--- config.mk ---
export PLATFORM = ihp-sg13g2
export DESIGN_NAME = matrix_mult_torus_nxn
export DESIGN_NICKNAME = d
export VERILOG_FILES = /design/src/rtl/mmt_pkg.sv /design/src/rtl/torus_pe.sv /design/src/rtl/matrix_mult_torus_nxn.sv
export SDC_FILE = /design/constraint.sdc
export NUM_CORES = 1
export LEC_CHECK = 0
export ABC_CLOCK_PERIOD_IN_PS = 4330
export BUFFER_PORTS_ARGS = -buffer_cell sg13g2_buf_2
export CAP_MARGIN = 20
export CORE_ASPECT_RATIO = 1.25
export CORE_MARGIN = 20
export CORE_UTILIZATION = 60
export DETAILED_ROUTE_END_ITERATION = 12
export PLACE_DENSITY_LB_ADDON = 0.3
export SETUP_SLACK_MARGIN = 0.2
export SYNTH_ARGS = -nofsm -noshare
export SYNTH_HDL_FRONTEND = slang
export SYNTH_SLANG_ARGS = --single-unit
--- constraint.sdc ---
create_clock -name clk -period 4.33 [get_ports clk]
set_input_delay 0.866 -clock clk [delete_from_list [all_inputs] [get_ports clk]]
set_output_delay 0.866 -clock clk [all_outputs]
set_load 0.02 [all_outputs]
--- src/rtl/mmt_pkg.sv ---
// Shared types and sizing helpers for the NxN torus matrix multiplier.
package mmt_pkg;

  typedef enum logic [1:0] {
    IDLE,
    LOAD,
    MAC,
    DONE
  } state_e;

  // Result width that cannot overflow for an N-term dot product of W-bit operands.
  function automatic int unsigned cw_of(input int unsigned n, input int unsigned w);
    return 2 * w + int'($clog2(n));
  endfunction

  // Step-counter width; k runs 0..N-1.
  function automatic int unsigned kw_of(input int unsigned n);
    return (n > 1) ? int'($clog2(n)) : 1;
  endfunction

endpackage

--- src/rtl/torus_pe.sv ---
// One torus processing element: a/b operand registers plus a CW-bit multiply-accumulate.
module torus_pe #(
  parameter int unsigned W      = 4,
  parameter int unsigned CW     = 9,
  parameter bit          SIGNED = 1'b0
) (
  input  logic          clk,
  input  logic          rst,
  input  logic          load,
  input  logic          shift,
  input  logic [W-1:0]  a_ld,
  input  logic [W-1:0]  b_ld,
  input  logic [W-1:0]  a_nb,
  input  logic [W-1:0]  b_nb,
  output logic [W-1:0]  a,
  output logic [W-1:0]  b,
  output logic [CW-1:0] acc_nxt_c
);

  logic [CW-1:0]  acc;
  logic [2*W-1:0] a_x;
  logic [2*W-1:0] b_x;
  logic [2*W-1:0] prod;

  // Extend operands to 2W first so the low 2W bits of the product are exact in either mode.
  if (SIGNED) begin : g_signed
    assign a_x = {{W{a[W-1]}}, a};
    assign b_x = {{W{b[W-1]}}, b};
  end else begin : g_unsigned
    assign a_x = {{W{1'b0}}, a};
    assign b_x = {{W{1'b0}}, b};
  end

  assign prod      = a_x * b_x;
  assign acc_nxt_c = acc + {{(CW-2*W){SIGNED & prod[2*W-1]}}, prod};

  always_ff @(posedge clk) begin
    if (rst) begin
      a   <= '0;
      b   <= '0;
      acc <= '0;
    end else if (load) begin
      a   <= a_ld;
      b   <= b_ld;
      acc <= '0;
    end else if (shift) begin
      a   <= a_nb;
      b   <= b_nb;
      acc <= acc_nxt_c;
    end
  end

endmodule

--- src/rtl/matrix_mult_torus_nxn.sv ---
// NxN matrix multiplier C = A x B using Cannon's algorithm on an N x N torus of PEs.
module matrix_mult_torus_nxn
  import mmt_pkg::*;
#(
  parameter int unsigned N      = 2,
  parameter int unsigned W      = 4,
  parameter bit          SIGNED = 1'b0,
  parameter int unsigned CW     = cw_of(N, W)
) (
  input  logic              clk,
  input  logic              rst,
  input  logic              stm,
  input  logic [N*N*W-1:0]  a_flat,
  input  logic [N*N*W-1:0]  b_flat,
  output logic [N*N*CW-1:0] c_flat,
  output logic              busy,
  output logic              eom
);

  localparam int unsigned KW = kw_of(N);

  state_e        state;
  logic [KW-1:0] k;
  logic          load;
  logic          shift;
  logic          last;

  logic [W-1:0]  a_q     [N][N];
  logic [W-1:0]  b_q     [N][N];
  logic [CW-1:0] acc_nxt [N][N];

  assign load  = (state == LOAD);
  assign shift = (state == MAC);
  assign last  = shift && (k == KW'(N-1));

  // PE grid: skewed load sources and mod-N neighbour links close the torus.
  for (genvar i = 0; i < N; i++) begin : g_row
    for (genvar j = 0; j < N; j++) begin : g_col
      localparam int unsigned JA = (j + i) % N;
      localparam int unsigned IB = (i + j) % N;
      localparam int unsigned JR = (j + 1) % N;
      localparam int unsigned IR = (i + 1) % N;

      torus_pe #(
        .W      (W),
        .CW     (CW),
        .SIGNED (SIGNED)
      ) u_pe (
        .clk       (clk),
        .rst       (rst),
        .load      (load),
        .shift     (shift),
        .a_ld      (a_flat[(i*N+JA)*W +: W]),
        .b_ld      (b_flat[(IB*N+j)*W +: W]),
        .a_nb      (a_q[i][JR]),
        .b_nb      (b_q[IR][j]),
        .a         (a_q[i][j]),
        .b         (b_q[i][j]),
        .acc_nxt_c (acc_nxt[i][j])
      );
    end
  end

  // Control FSM; busy/eom are set on the same edge as the state so they are pure registers.
  always_ff @(posedge clk) begin
    if (rst) begin
      state <= IDLE;
      k     <= '0;
      busy  <= 1'b0;
      eom   <= 1'b0;
    end else begin
      eom <= 1'b0;
      case (state)
        IDLE: begin
          if (stm) begin
            state <= LOAD;
            busy  <= 1'b1;
          end
        end
        LOAD: begin
          state <= MAC;
          k     <= '0;
        end
        MAC: begin
          if (k == KW'(N-1)) begin
            state <= DONE;
            eom   <= 1'b1;
          end else begin
            k <= k + KW'(1);
          end
        end
        DONE: begin
          state <= IDLE;
          busy  <= 1'b0;
        end
        default: begin
          state <= IDLE;
          busy  <= 1'b0;
        end
      endcase
    end
  end

  // Capture the final accumulations on the edge entering DONE so c_flat and eom appear together.
  always_ff @(posedge clk) begin
    if (rst) begin
      c_flat <= '0;
    end else if (last) begin
      for (int ii = 0; ii < N; ii++) begin
        for (int jj = 0; jj < N; jj++) begin
          c_flat[(ii*N+jj)*CW +: CW] <= acc_nxt[ii][jj];
        end
      end
    end
  end

endmodule
==> results of run 1 <==
worst reg2reg max path, delay by kind of cell, from the launching register on:
family / cells / stage delay [ns]
AND/OR/NAND/NOR: 2 / 0.31
XOR/XNOR: 2 / 0.29
AO/OA/AOI/OAI: 6 / 1.10
multiplexers: 2 / 0.31
buffers and inverters: 2 / 0.33
flip-flops: 1 / 0.25
how the worst min path moves through the flow:
stage	start	endpoint	slack [ns]	depth (start not counted)
3_3_place_gp	c_flat[17]	c_flat[17]	0.29	2
2_1_floorplan	g_row[1].g_col[1].u_pe.acc[4]	g_row[1].g_col[1].u_pe.acc[4]	0.28	2
4_1_cts	c_flat[7]	c_flat[7]	0.30	2
5_1_grt	c_flat[19]	c_flat[19]	0.31	2
3_5_place_dp	c_flat[17]	c_flat[17]	0.29	2
6_report	c_flat[7]	c_flat[7]	0.30	2
per-layer routing:
metal   routed length [um]  GRT usage (%)
Metal5                   9              0
Metal4                2084         0.5202
Metal3               14570          14.95
Metal2               20310          30.68
cell usage in the layout, fill, tap and decap left out, drive strengths merged, types with 28 or more instances in the layout:
cell and instances:
buf 203, nor2 180, a21oi 151, nand2 150, dfrbpq 109, tiehi 109, xnor2 95, o21ai 92
nor3 49, inv 48, and2 48, mux2 41, nand3 39, nand4 34, a22oi 34, nand2b 32
nor2b 30, a21o 28
cell families after synthesis:
logic type,Yosys count,synth area share (%)
mux,41,4.201
compound gates,327,18.12
flops,109,29.79
simple gates,622,29.60
xor+xnor,121,9.798
other cells,1,0.04049
buf+inv,179,8.452
synthesized netlist by cell type:
cell,count
nor2b_1,30
or2_1,16
nor2_1,179
buf_16,1
nor4_1,5
nand2b_1,32
xnor2_1,95
a21oi_1,151
nand3b_1,16
nand4_1,34
and2_1,47
mux2_2,5
or4_1,5
buf_4,7
inv_1,45
a221oi_1,22
nand2_1,145
buf_8,10
nor2_2,1
nor3_2,1
and4_1,5
and3_1,10
a22oi_1,34
nand2_2,5
o21ai_1,92
and2_2,1
dfrbpq_1,109
mux2_1,36
xor2_1,26
a21o_1,28
or3_1,3
buf_1,91
tiehi,1
nand3_1,39
buf_2,25
nor3_1,48
sequential cells by signal, indices dropped and copies added (netlist names):
name and count:
busy 1, g_row.g_col.u_pe.a 16, g_row.g_col.u_pe.acc 36, state 2, eom 1, c_flat 36
g_row.g_col.u_pe.b 16, k 1
per-stage QoR:
| stage | setup WS [ns] | power, mW | instances | hold WS [ns] |
|---|---|---|---|---|
| floorplan | 2.170 | 1.618 | 1508 | 0.2777 |
| global placement | 1.748 | 1.668 | 1560 | 0.2855 |
| detailed placement | 1.687 | 1.673 | 1560 | 0.2939 |
| CTS | 1.681 | 2.535 | 1580 | 0.3024 |
| global route | 1.346 | 2.610 | 1580 | 0.3141 |
| finish | 1.624 | 2.530 | 1580 | 0.2956 |
power by group:
part           total [mW]  switching (mW)  internal (mW)
Sequential           1.42          0.0237           1.40
Combinational       0.246           0.156         0.0898
Clock               0.863           0.306          0.556
cell type report:
class | count | area (um^2) | share of cell area [%]
Multi-Input combinational cell | 1111 | 11060 | 56.20
Tie cell | 109 | 791.1 | 4.018
Clock inverter | 3 | 16.33 | 0.08295
Sequential cell | 109 | 5340 | 27.12
Clock buffer | 17 | 749.3 | 3.806
Inverter | 45 | 244.9 | 1.244
Timing Repair Buffer | 186 | 1481 | 7.521
==> impl_metrics.tcl, run 1 <==
set metrics [dict create \
    final_core_util_pct 67.60 \
    vias 9884 \
    grt_remaining_overflow 0 \
    final_nets 1614 \
    drt-pass1-iter-count 4 \
    cts_num_sinks 109 \
    cts_buffer_depth 2 \
    cts_tree "built" \
    grt_pass1_vias 9408 \
    die_y_um 233.3 \
    drt-initial-drc-count 708 \
    rsz0062_at_grt "no" \
    port_buffers 72 \
    die_width_um 194.6 \
    yosys.area.top_type_share_pct 29.79 \
    core_um2 29120 \
    synthTopCellsByArea "dfrbpq_1 (30%), xnor2_1 (7.7%), a21oi_1 (7.6%)" \
    grt_max_degree 17 \
    maxCapViolCount 0 \
    min_path_type "flop to flop" \
    drt-total-wl_um 36970 \
    vias_per_cell 6.256 \
    crit_type "flop to flop" \
    rr_startpoint "g_row[0].g_col[1].u_pe.b[2]" \
    crit_path_max_incr_delay_ns 0.26 \
    drv_fanout 1 \
    slew_headroom_pct 80.47 \
    crit_path_end_kind "flop" \
    crit_family "compound AO/OA/AOI/OAI gates" \
    cts_resized 0 \
    synthCells 1400 \
    critPathLaunch "g_row[0].g_col[1].u_pe.b[2]" \
    critPathBufInv 2 \
    postCtsSetupBuffers 0 \
    placed_cell_area_um2 18920 \
    violations "max-fanout violations" \
    grt_pass1_wl_um 59800 \
    numCtsBuffers 17 \
    gp_congestion 0.5449 \
    grt_usage_pct 11.04 \
    drtAntennaViolNets 0 \
    finalCritPeriodShare_pct 62.50 \
    hold_buffers 0 \
    crit_path_end "c_flat[16]" \
    drt-wirelength-per-cell_um 23.40 \
    irDropWorstVdd_mv 3.492 \
    clockRootBuffer "buf_8" \
    final.fill_count 1561 \
    status "finished with violations" \
    dieArea_um2 45390 \
    setup_viol 0 \
    cp_max_fo 8 \
    reg2regPathDepth 14 \
    drive_gt1_share_pct 6.456 \
    fmax_ghz 0.3695 \
    syn_area_per_cell_um2 12.80 \
    antenna_found_initial 0 \
    seq_area_frac_synth_pct 29.79 \
    synth_area_um2 17930 \
    drv_slew 0 \
    placementRows 50 \
    power_density_nw_per_um2 128.5 \
    start_kind "flop" \
    r2r-end "c_flat[16]" \
    path_cells "buf_1 > buf_1 > xnor2_1 > mux2_1 > a221oi_1 > xor2_1 > and3_1 > a221oi_1 > a221oi_1 > o21ai_1 > a21o_1 > nand4_1 > mux2_1 > o21ai_1" \
    rrSetupSlack_ns 1.62 \
    htreeDepth 4 \
    tap_cells 0 \
    post-synth-top-area-cell "dfrbpq_1" \
    arrival_ns 2.89 \
    stdcell_area_um2 19690 \
    insertedDiodeCount 0 \
    path_common_cell "a221oi_1" \
    required_ns 4.51 \
    yosys_register_bits 109 \
    clkTransAtPathRegs_ns 0.03 \
    syn2layout_area_growth_pct 9.818 \
    skew_ns 0.007322 \
    drc 0 \
    io_pins 73 \
    start_util_pct 61.56 \
    setup_tns_ns 0 \
    hold_viol 0 \
    worst_pin_slew_ns 0.4896 \
    slowest_stage "a221oi_1" \
    insertion_delay_ns 0.31 \
    yosysWarnings 1 \
    finalCriticalPeriod_ns 2.706 \
    path_depth 14 \
    synth_cell_types 36 \
    hpwl_um 29590 \
    leakage_nw 667.8 \
]
(Power assumes the default switching activity.)
==> run 2: changes to the inputs <==
--- a/config.mk
+++ b/config.mk
@@ -5,12 +5,12 @@
 export SDC_FILE = /design/constraint.sdc
 export NUM_CORES = 1
 export LEC_CHECK = 0
-export ABC_CLOCK_PERIOD_IN_PS = 4330
+export ABC_CLOCK_PERIOD_IN_PS = 2400
 export BUFFER_PORTS_ARGS = -buffer_cell sg13g2_buf_2
 export CAP_MARGIN = 20
 export CORE_ASPECT_RATIO = 1.25
 export CORE_MARGIN = 20
-export CORE_UTILIZATION = 60
+export CORE_UTILIZATION = 57
 export DETAILED_ROUTE_END_ITERATION = 12
 export PLACE_DENSITY_LB_ADDON = 0.3
 export SETUP_SLACK_MARGIN = 0.2
==> constraint.sdc (replaced) <==
create_clock -name clk -period 2.4 [get_ports clk]
set_input_delay 0.48 -clock clk [delete_from_list [all_inputs] [get_ports clk]]
set_output_delay 0.48 -clock clk [all_outputs]
set_load 0.02 [all_outputs]
==> run 2 against run 1 <==
The flow still finishes with violations (max-fanout violations). Critical endpoint unchanged. Clock power rose by 80%. Via count rose by 13%. Critical path depth rose by 1. Utilization rose by 3.9 points. Sequential power rose by 82%. Register-to-register slack got worse by 1.5 ns. Hold slack barely moved. Largest cell class unchanged. First-iteration DRC count rose by 27%. Die area rose by 4.3%. Sequential share of layout area fell by 2.5 points. Wire length rose by 14%.
==> impl_metrics.tcl, run 2 (synthesized netlist as in run 1, its figures left out) <==
set metrics [dict create \
    cp_max_fo 8 \
    vias_per_cell 6.323 \
    grt_usage_pct 11.04 \
    grt_remaining_overflow 0 \
    final_nets 1804 \
    final_common_cell "buf_1" \
    core_um2 30540 \
    crit_type "flop to flop" \
    register_area_um2 5382 \
    grt_pass1_vias 9653 \
    drt-initial-drc-count 897 \
    die_y_um 238.3 \
    grt_pass1_wl_um 62270 \
    swShare_pct 19.35 \
    drt-total-wl_um 42060 \
    p_sw_mw 0.9016 \
    power_frac_clock_pct 33.2 \
    setup_tns_ns 0 \
    hold_ws_ns 0.2951 \
    mostFrequentLayoutCells "buf_1 (230), nor2_1 (172), a21oi_1 (136)" \
    multi_input_area_um2 11340 \
    required_ns 2.58 \
    arrival_ns 2.41 \
    clkTransAtPathRegs_ns 0.03 \
    irDropWorstVdd_mv 8.211 \
    skew_ns 0.01477 \
    dieArea_um2 47330 \
    start_util_pct 58.70 \
    min_path_type "flop to flop" \
    antenna_found_initial 0 \
    cts_num_sinks 109 \
    tap_cells 0 \
    io_pins 73 \
    port_buffers 72 \
    drv_fanout 1 \
    start_kind "flop" \
    numCtsBuffers 17 \
    clockRootBuffer "buf_8" \
    drc 0 \
    finalCritPeriodShare_pct 93.18 \
    drt-wirelength-per-cell_um 23.76 \
    slew_headroom_pct 82.68 \
    status "finished with violations" \
    placementRows 51 \
    gp_congestion 0.5274 \
    fmax_ghz 0.4472 \
    drtAntennaViolNets 0 \
    hold_buffers 0 \
    worst_pin_slew_ns 0.4343 \
    htreeDepth 4 \
    syn2layout_area_growth_pct 21.79 \
    drv_slew 0 \
    power_density_nw_per_um2 213.5 \
    reg_top3 "c_flat: 36 flops, g_row.g_col.u_pe.acc: 36 flops" \
    violations "max-fanout violations" \
    maxCapViolCount 0 \
    setup_viol 0 \
    p_comb_share_pct 11.5 \
    die_width_um 198.6 \
    grt_max_degree 17 \
    cts_buffer_depth 2 \
    hpwl_um 31040 \
    final.fill_count 1481 \
    drive_gt1_share_pct 14.80 \
    leakage_nw 671.6 \
    vias 11190 \
    power.internal_mw 3.758 \
    p_seq_share_pct 55.3 \
    rsz0062_at_grt "yes" \
    cts_tree "built" \
    hold_viol 0 \
    insertedDiodeCount 0 \
    crit_path_end_kind "flop" \
    p_total_mw 4.660 \
    finalCriticalPeriod_ns 2.236 \
    drt-pass1-iter-count 5 \
    insertion_delay_ns 0.31 \
]
==> run 2: final timing paths <==
kind / startpoint / end / slack (ns) / cells after the start
worst max-delay path: g_row[0].g_col[1].u_pe.a[2] / c_flat[16] / 0.16 / 15
worst min register to register: c_flat[17] / c_flat[17] / 0.30 / 2
worst max register to register: g_row[0].g_col[1].u_pe.a[2] / c_flat[16] / 0.16 / 15
worst min-delay path: c_flat[17] / c_flat[17] / 0.30 / 2
==> run 2: area by class of cell <==
class                   instances  area share [%]
flip-flops and latches        109           24.65
multi-input cells            1111           51.95
clock inverters                 3         0.07479
clock buffers                  17           3.432
tie cells                     109           3.623
repair buffers                376           15.12
inverters                      45           1.155
==> run 2: repair_timing <==
action | in CTS | in global routing
gates resized for setup | 43 | 116
setup buffers | 39 | 108
cloned | 0 | 0
pin swaps | 27 | 96
endpoints found under the setup margin | 21 | 35
endpoints found under the hold margin | 0 | 0
==> run 2: power groups by stage <==
stage          combinational (mW)  sequential, mW  clock (mW)
6_report                    0.538            2.58        1.55
5_1_grt                     0.588            2.58        1.64
4_1_cts                     0.461            2.57        1.56
3_5_place_dp                0.447            2.59           0
3_3_place_gp                0.438            2.59           0
2_1_floorplan               0.357            2.56           0
==> run 2: critical path, cell delays in order, from the launching register on <==
cell and delay, ns:
dfrbpq_2 0.23, xnor2_1 0.13, mux2_1 0.13, a221oi_1 0.14, buf_2 0.13, xor2_1 0.13
and3_1 0.14, a221oi_1 0.09, buf_2 0.11, a221oi_1 0.15, o21ai_1 0.14, buf_2 0.12
nand3_1 0.04, nand4_1 0.17, mux2_1 0.18, o21ai_1 0.06
==> run 2: layer usage <==
layer   vias to the layer above  global-route usage, %  routed length (um)
Metal1                     5464                      -                   -
Metal2                     5039                  30.27               22050
Metal3                      677                  14.83               15550
Metal4                       12                 0.7935                4392
Metal5                        -                      0                  79
==> run 2: stage by stage <==
step	cells	setup slack [ns]	cell area, um^2	utilization [%]
after floorplan	1508	0.2395	18710	-
after global placement	1603	0.04368	19290	63.18
after detailed placement	1603	-0.04340	19290	63.18
after CTS	1662	0.1607	20520	67.20
after global routing	1770	-0.04513	21830	71.50
final	1770	0.1637	21830	71.50
==> run 3: changes to the inputs <==
--- a/config.mk
+++ b/config.mk
@@ -5,12 +5,13 @@
 export SDC_FILE = /design/constraint.sdc
 export NUM_CORES = 1
 export LEC_CHECK = 0
+export ABC_AREA = 1
 export ABC_CLOCK_PERIOD_IN_PS = 2400
 export BUFFER_PORTS_ARGS = -buffer_cell sg13g2_buf_2
 export CAP_MARGIN = 20
 export CORE_ASPECT_RATIO = 1.25
 export CORE_MARGIN = 20
-export CORE_UTILIZATION = 57
+export CORE_UTILIZATION = 55
 export DETAILED_ROUTE_END_ITERATION = 12
 export PLACE_DENSITY_LB_ADDON = 0.3
 export SETUP_SLACK_MARGIN = 0.2
==> run 3 against run 2 <==
Utilization down 8.3 points. Worst setup slack improved by 0.24 ns. Hold slack improved by 0.010 ns. The run still ends with max-fanout violations unresolved. Cell area down 29%. Largest cell class unchanged. Combinational power is 39% lower. Critical path type unchanged.
==> impl_metrics.tcl, run 3 <==
set metrics [dict create \
    maxCapViolCount 0 \
    grt_remaining_overflow 0 \
    highest_layer "Metal5" \
    drt-wirelength-per-cell_um 20.25 \
    crit_path_max_incr_delay_ns 0.26 \
    syn2layout_area_growth_pct 12.76 \
    synthFlopType "dfrbpq_1" \
    path_common_cell "xor2_1" \
    drive_gt1_share_pct 16.06 \
    post-synth-top-area-cell "dfrbpq_1" \
    fmax_ghz 0.5000 \
    power_frac_clock_pct 33.9 \
    crit_type "flop to flop" \
    rrSetupSlack_ns 0.40 \
    mostFrequentLayoutCells "tiehi (109), dfrbpq_1 (105), a21oi_1 (96)" \
    holdPathEnd "busy" \
    drtAntennaViolNets 0 \
    synthCells 961 \
    synth_area_um2 13750 \
    antenna_found_initial 0 \
    cts_buffer_depth 2 \
    yosys_register_bits 109 \
    power_density_nw_per_um2 288.3 \
    final_core_util_pct 63.20 \
    dieArea_um2 39330 \
    numCtsBuffers 17 \
    grt_usage_pct 8.061 \
    path_cells "nand2_1 > xor2_1 > xor2_1 > nand2_1 > nor2b_1 > xor2_1 > nor2b_1 > a21oi_2 > o21ai_1 > nand2_2 > nand2_2 > nand2_2 > nand2_1 > xor2_1 > a21oi_1" \
    htreeDepth 4 \
    rr_startpoint "g_row[1].g_col[1].u_pe.b[1]" \
    p_sw_mw 0.7769 \
    whs_path_depth 1 \
    finalCritPeriodShare_pct 83.33 \
    leakage_nw 634.7 \
    final.fill_count 1338 \
    grt_pass1_wl_um 37510 \
    setup_viol 0 \
    crit_path_end_kind "flop" \
    irDropWorstVdd_mv 3.499 \
    gp_congestion 0.5069 \
    synth_common_cells "dfrbpq_1 (109), a21oi_1 (96), nand2_1 (96)" \
    hold_start "state[1]" \
    insertedDiodeCount 0 \
    worst_pin_slew_ns 0.3909 \
    slew_headroom_pct 84.41 \
    grt_pass1_vias 6081 \
    r2r-end "c_flat[34]" \
    cts_tree "built" \
    grt_max_degree 17 \
    hpwl_um 18600 \
    register_area_um2 5347 \
    violations "max-fanout violations" \
    rsz0062_at_grt "no" \
    tap_cells 0 \
    final_nets 1180 \
    synth_cell_types 28 \
    drv_fanout 1 \
    crit_family "simple AND/OR/NAND/NOR gates" \
    drc 0 \
    arrival_ns 2.18 \
    p_total_mw 4.471 \
    core_um2 24540 \
    clkTransAtPathRegs_ns 0.03 \
    port_buffers 72 \
    skew_ns 0.007369 \
    power.internal_mw 3.694 \
    hold_ws_ns 0.3052 \
    cts_num_sinks 109 \
    required_ns 2.58 \
    wl_metal3_um 9041 \
    drt-pass1-iter-count 4 \
    placementRows 46 \
    reg2regPathDepth 15 \
    die_width_um 181.4 \
    p_comb_share_pct 7.3 \
    yosys.area.top_type_share_pct 38.83 \
    die_y_um 216.8 \
    min_path_type "flop to flop" \
    syn_area_per_cell_um2 14.31 \
    io_pins 73 \
    insertion_delay_ns 0.30 \
    cp_max_fo 6 \
    start_util_pct 56.05 \
    status "finished with violations" \
    drt-total-wl_um 23200 \
    seq_area_frac_synth_pct 38.83 \
    p_seq_share_pct 58.8 \
    synthTopCellsByArea "dfrbpq_1 (39%), xnor2_1 (8.9%), a21oi_1 (6.3%)" \
    multi_input_area_um2 7152 \
    yosysMostFrequentCell "dfrbpq_1" \
    vias 6208 \
    final_common_cell "tiehi" \
    critPathBufInv 0 \
    swShare_pct 17.37 \
    wl_metal4_um 864 \
    finalCriticalPeriod_ns 2.000 \
    start_kind "flop" \
    setup_tns_ns 0 \
    hold_buffers 0 \
    hold_viol 0 \
    slowest_stage "dfrbpq_1" \
    drt-initial-drc-count 281 \
    wl_metal2_um 13270 \
    clockRootBuffer "buf_8" \
    reg_top3 "c_flat: 36 flops, g_row.g_col.u_pe.acc: 36 flops" \
    yosysWarnings 1 \
    drv_slew 0 \
    vias_per_cell 5.417 \
]
[run 3: stage by stage]
stage | area [um^2] | std cells | setup WS [ns]
finish | 15510 | 1146 | 0.4000
global route | 15510 | 1146 | 0.2011
CTS | 15480 | 1144 | 0.3960
detailed placement | 14710 | 1124 | 0.4103
global placement | 14710 | 1124 | 0.4752
floorplan | 14540 | 1069 | 0.6217
[run 3: how the worst max path moves through the flow]
stage / start / to / slack [ns] / cells past startpoint
2_1_floorplan: g_row[1].g_col[1].u_pe.b[2] / g_row[1].g_col[1].u_pe.acc[8] / 0.62 / 17
3_3_place_gp: g_row[1].g_col[1].u_pe.a[1] / c_flat[34] / 0.48 / 15
3_5_place_dp: g_row[1].g_col[0].u_pe.a[1] / g_row[1].g_col[0].u_pe.acc[8] / 0.41 / 21
4_1_cts: g_row[1].g_col[0].u_pe.a[1] / g_row[1].g_col[0].u_pe.acc[8] / 0.40 / 22
5_1_grt: g_row[0].g_col[1].u_pe.a[1] / c_flat[17] / 0.20 / 20
6_report: g_row[1].g_col[1].u_pe.b[1] / c_flat[34] / 0.40 / 15
[run 3: cells by family (layout without fill, tap and decap cells)]
logic type / count (synthesis) / after routing / synth area share, %
compound gates: 219 / 219 / 16.17
other cells: 1 / 109 / 0.05277
buf+inv: 137 / 214 / 9.169
simple gates: 379 / 379 / 23.54
xor+xnor: 116 / 116 / 12.24
flops: 109 / 109 / 38.83
[run 3: repair_timing]
item                                    CTS  global route
setup buffers                             0             2
resized for setup                         0             6
endpoints found under the hold margin     0             0
endpoints found under the setup margin    0             4
[run 3: layer usage]
layer | track usage [%] | vias to the layer above
Metal1 | - | 3486
Metal2 | 21.73 | 2613
Metal3 | 11.64 | 106
Metal4 | 0.05653 | 3
Metal5 | 0 | -
[run 3: layout make-up]
class	instances	area share (%)
clock buffers	17	4.832
clock inverters	3	0.1053
repair buffers	127	6.903
multi-input cells	714	46.12
inverters	67	2.457
flip-flops and latches	109	34.48
tie cells	109	5.101
[run 3: power by group through the flow]
stage          Clock, mW  Combinational (mW)  Sequential (mW)
2_1_floorplan          0               0.294             2.62
3_3_place_gp           0               0.318             2.65
3_5_place_dp           0               0.324             2.65
4_1_cts             1.56               0.326             2.63
5_1_grt             1.61               0.368             2.64
6_report            1.52               0.327             2.63
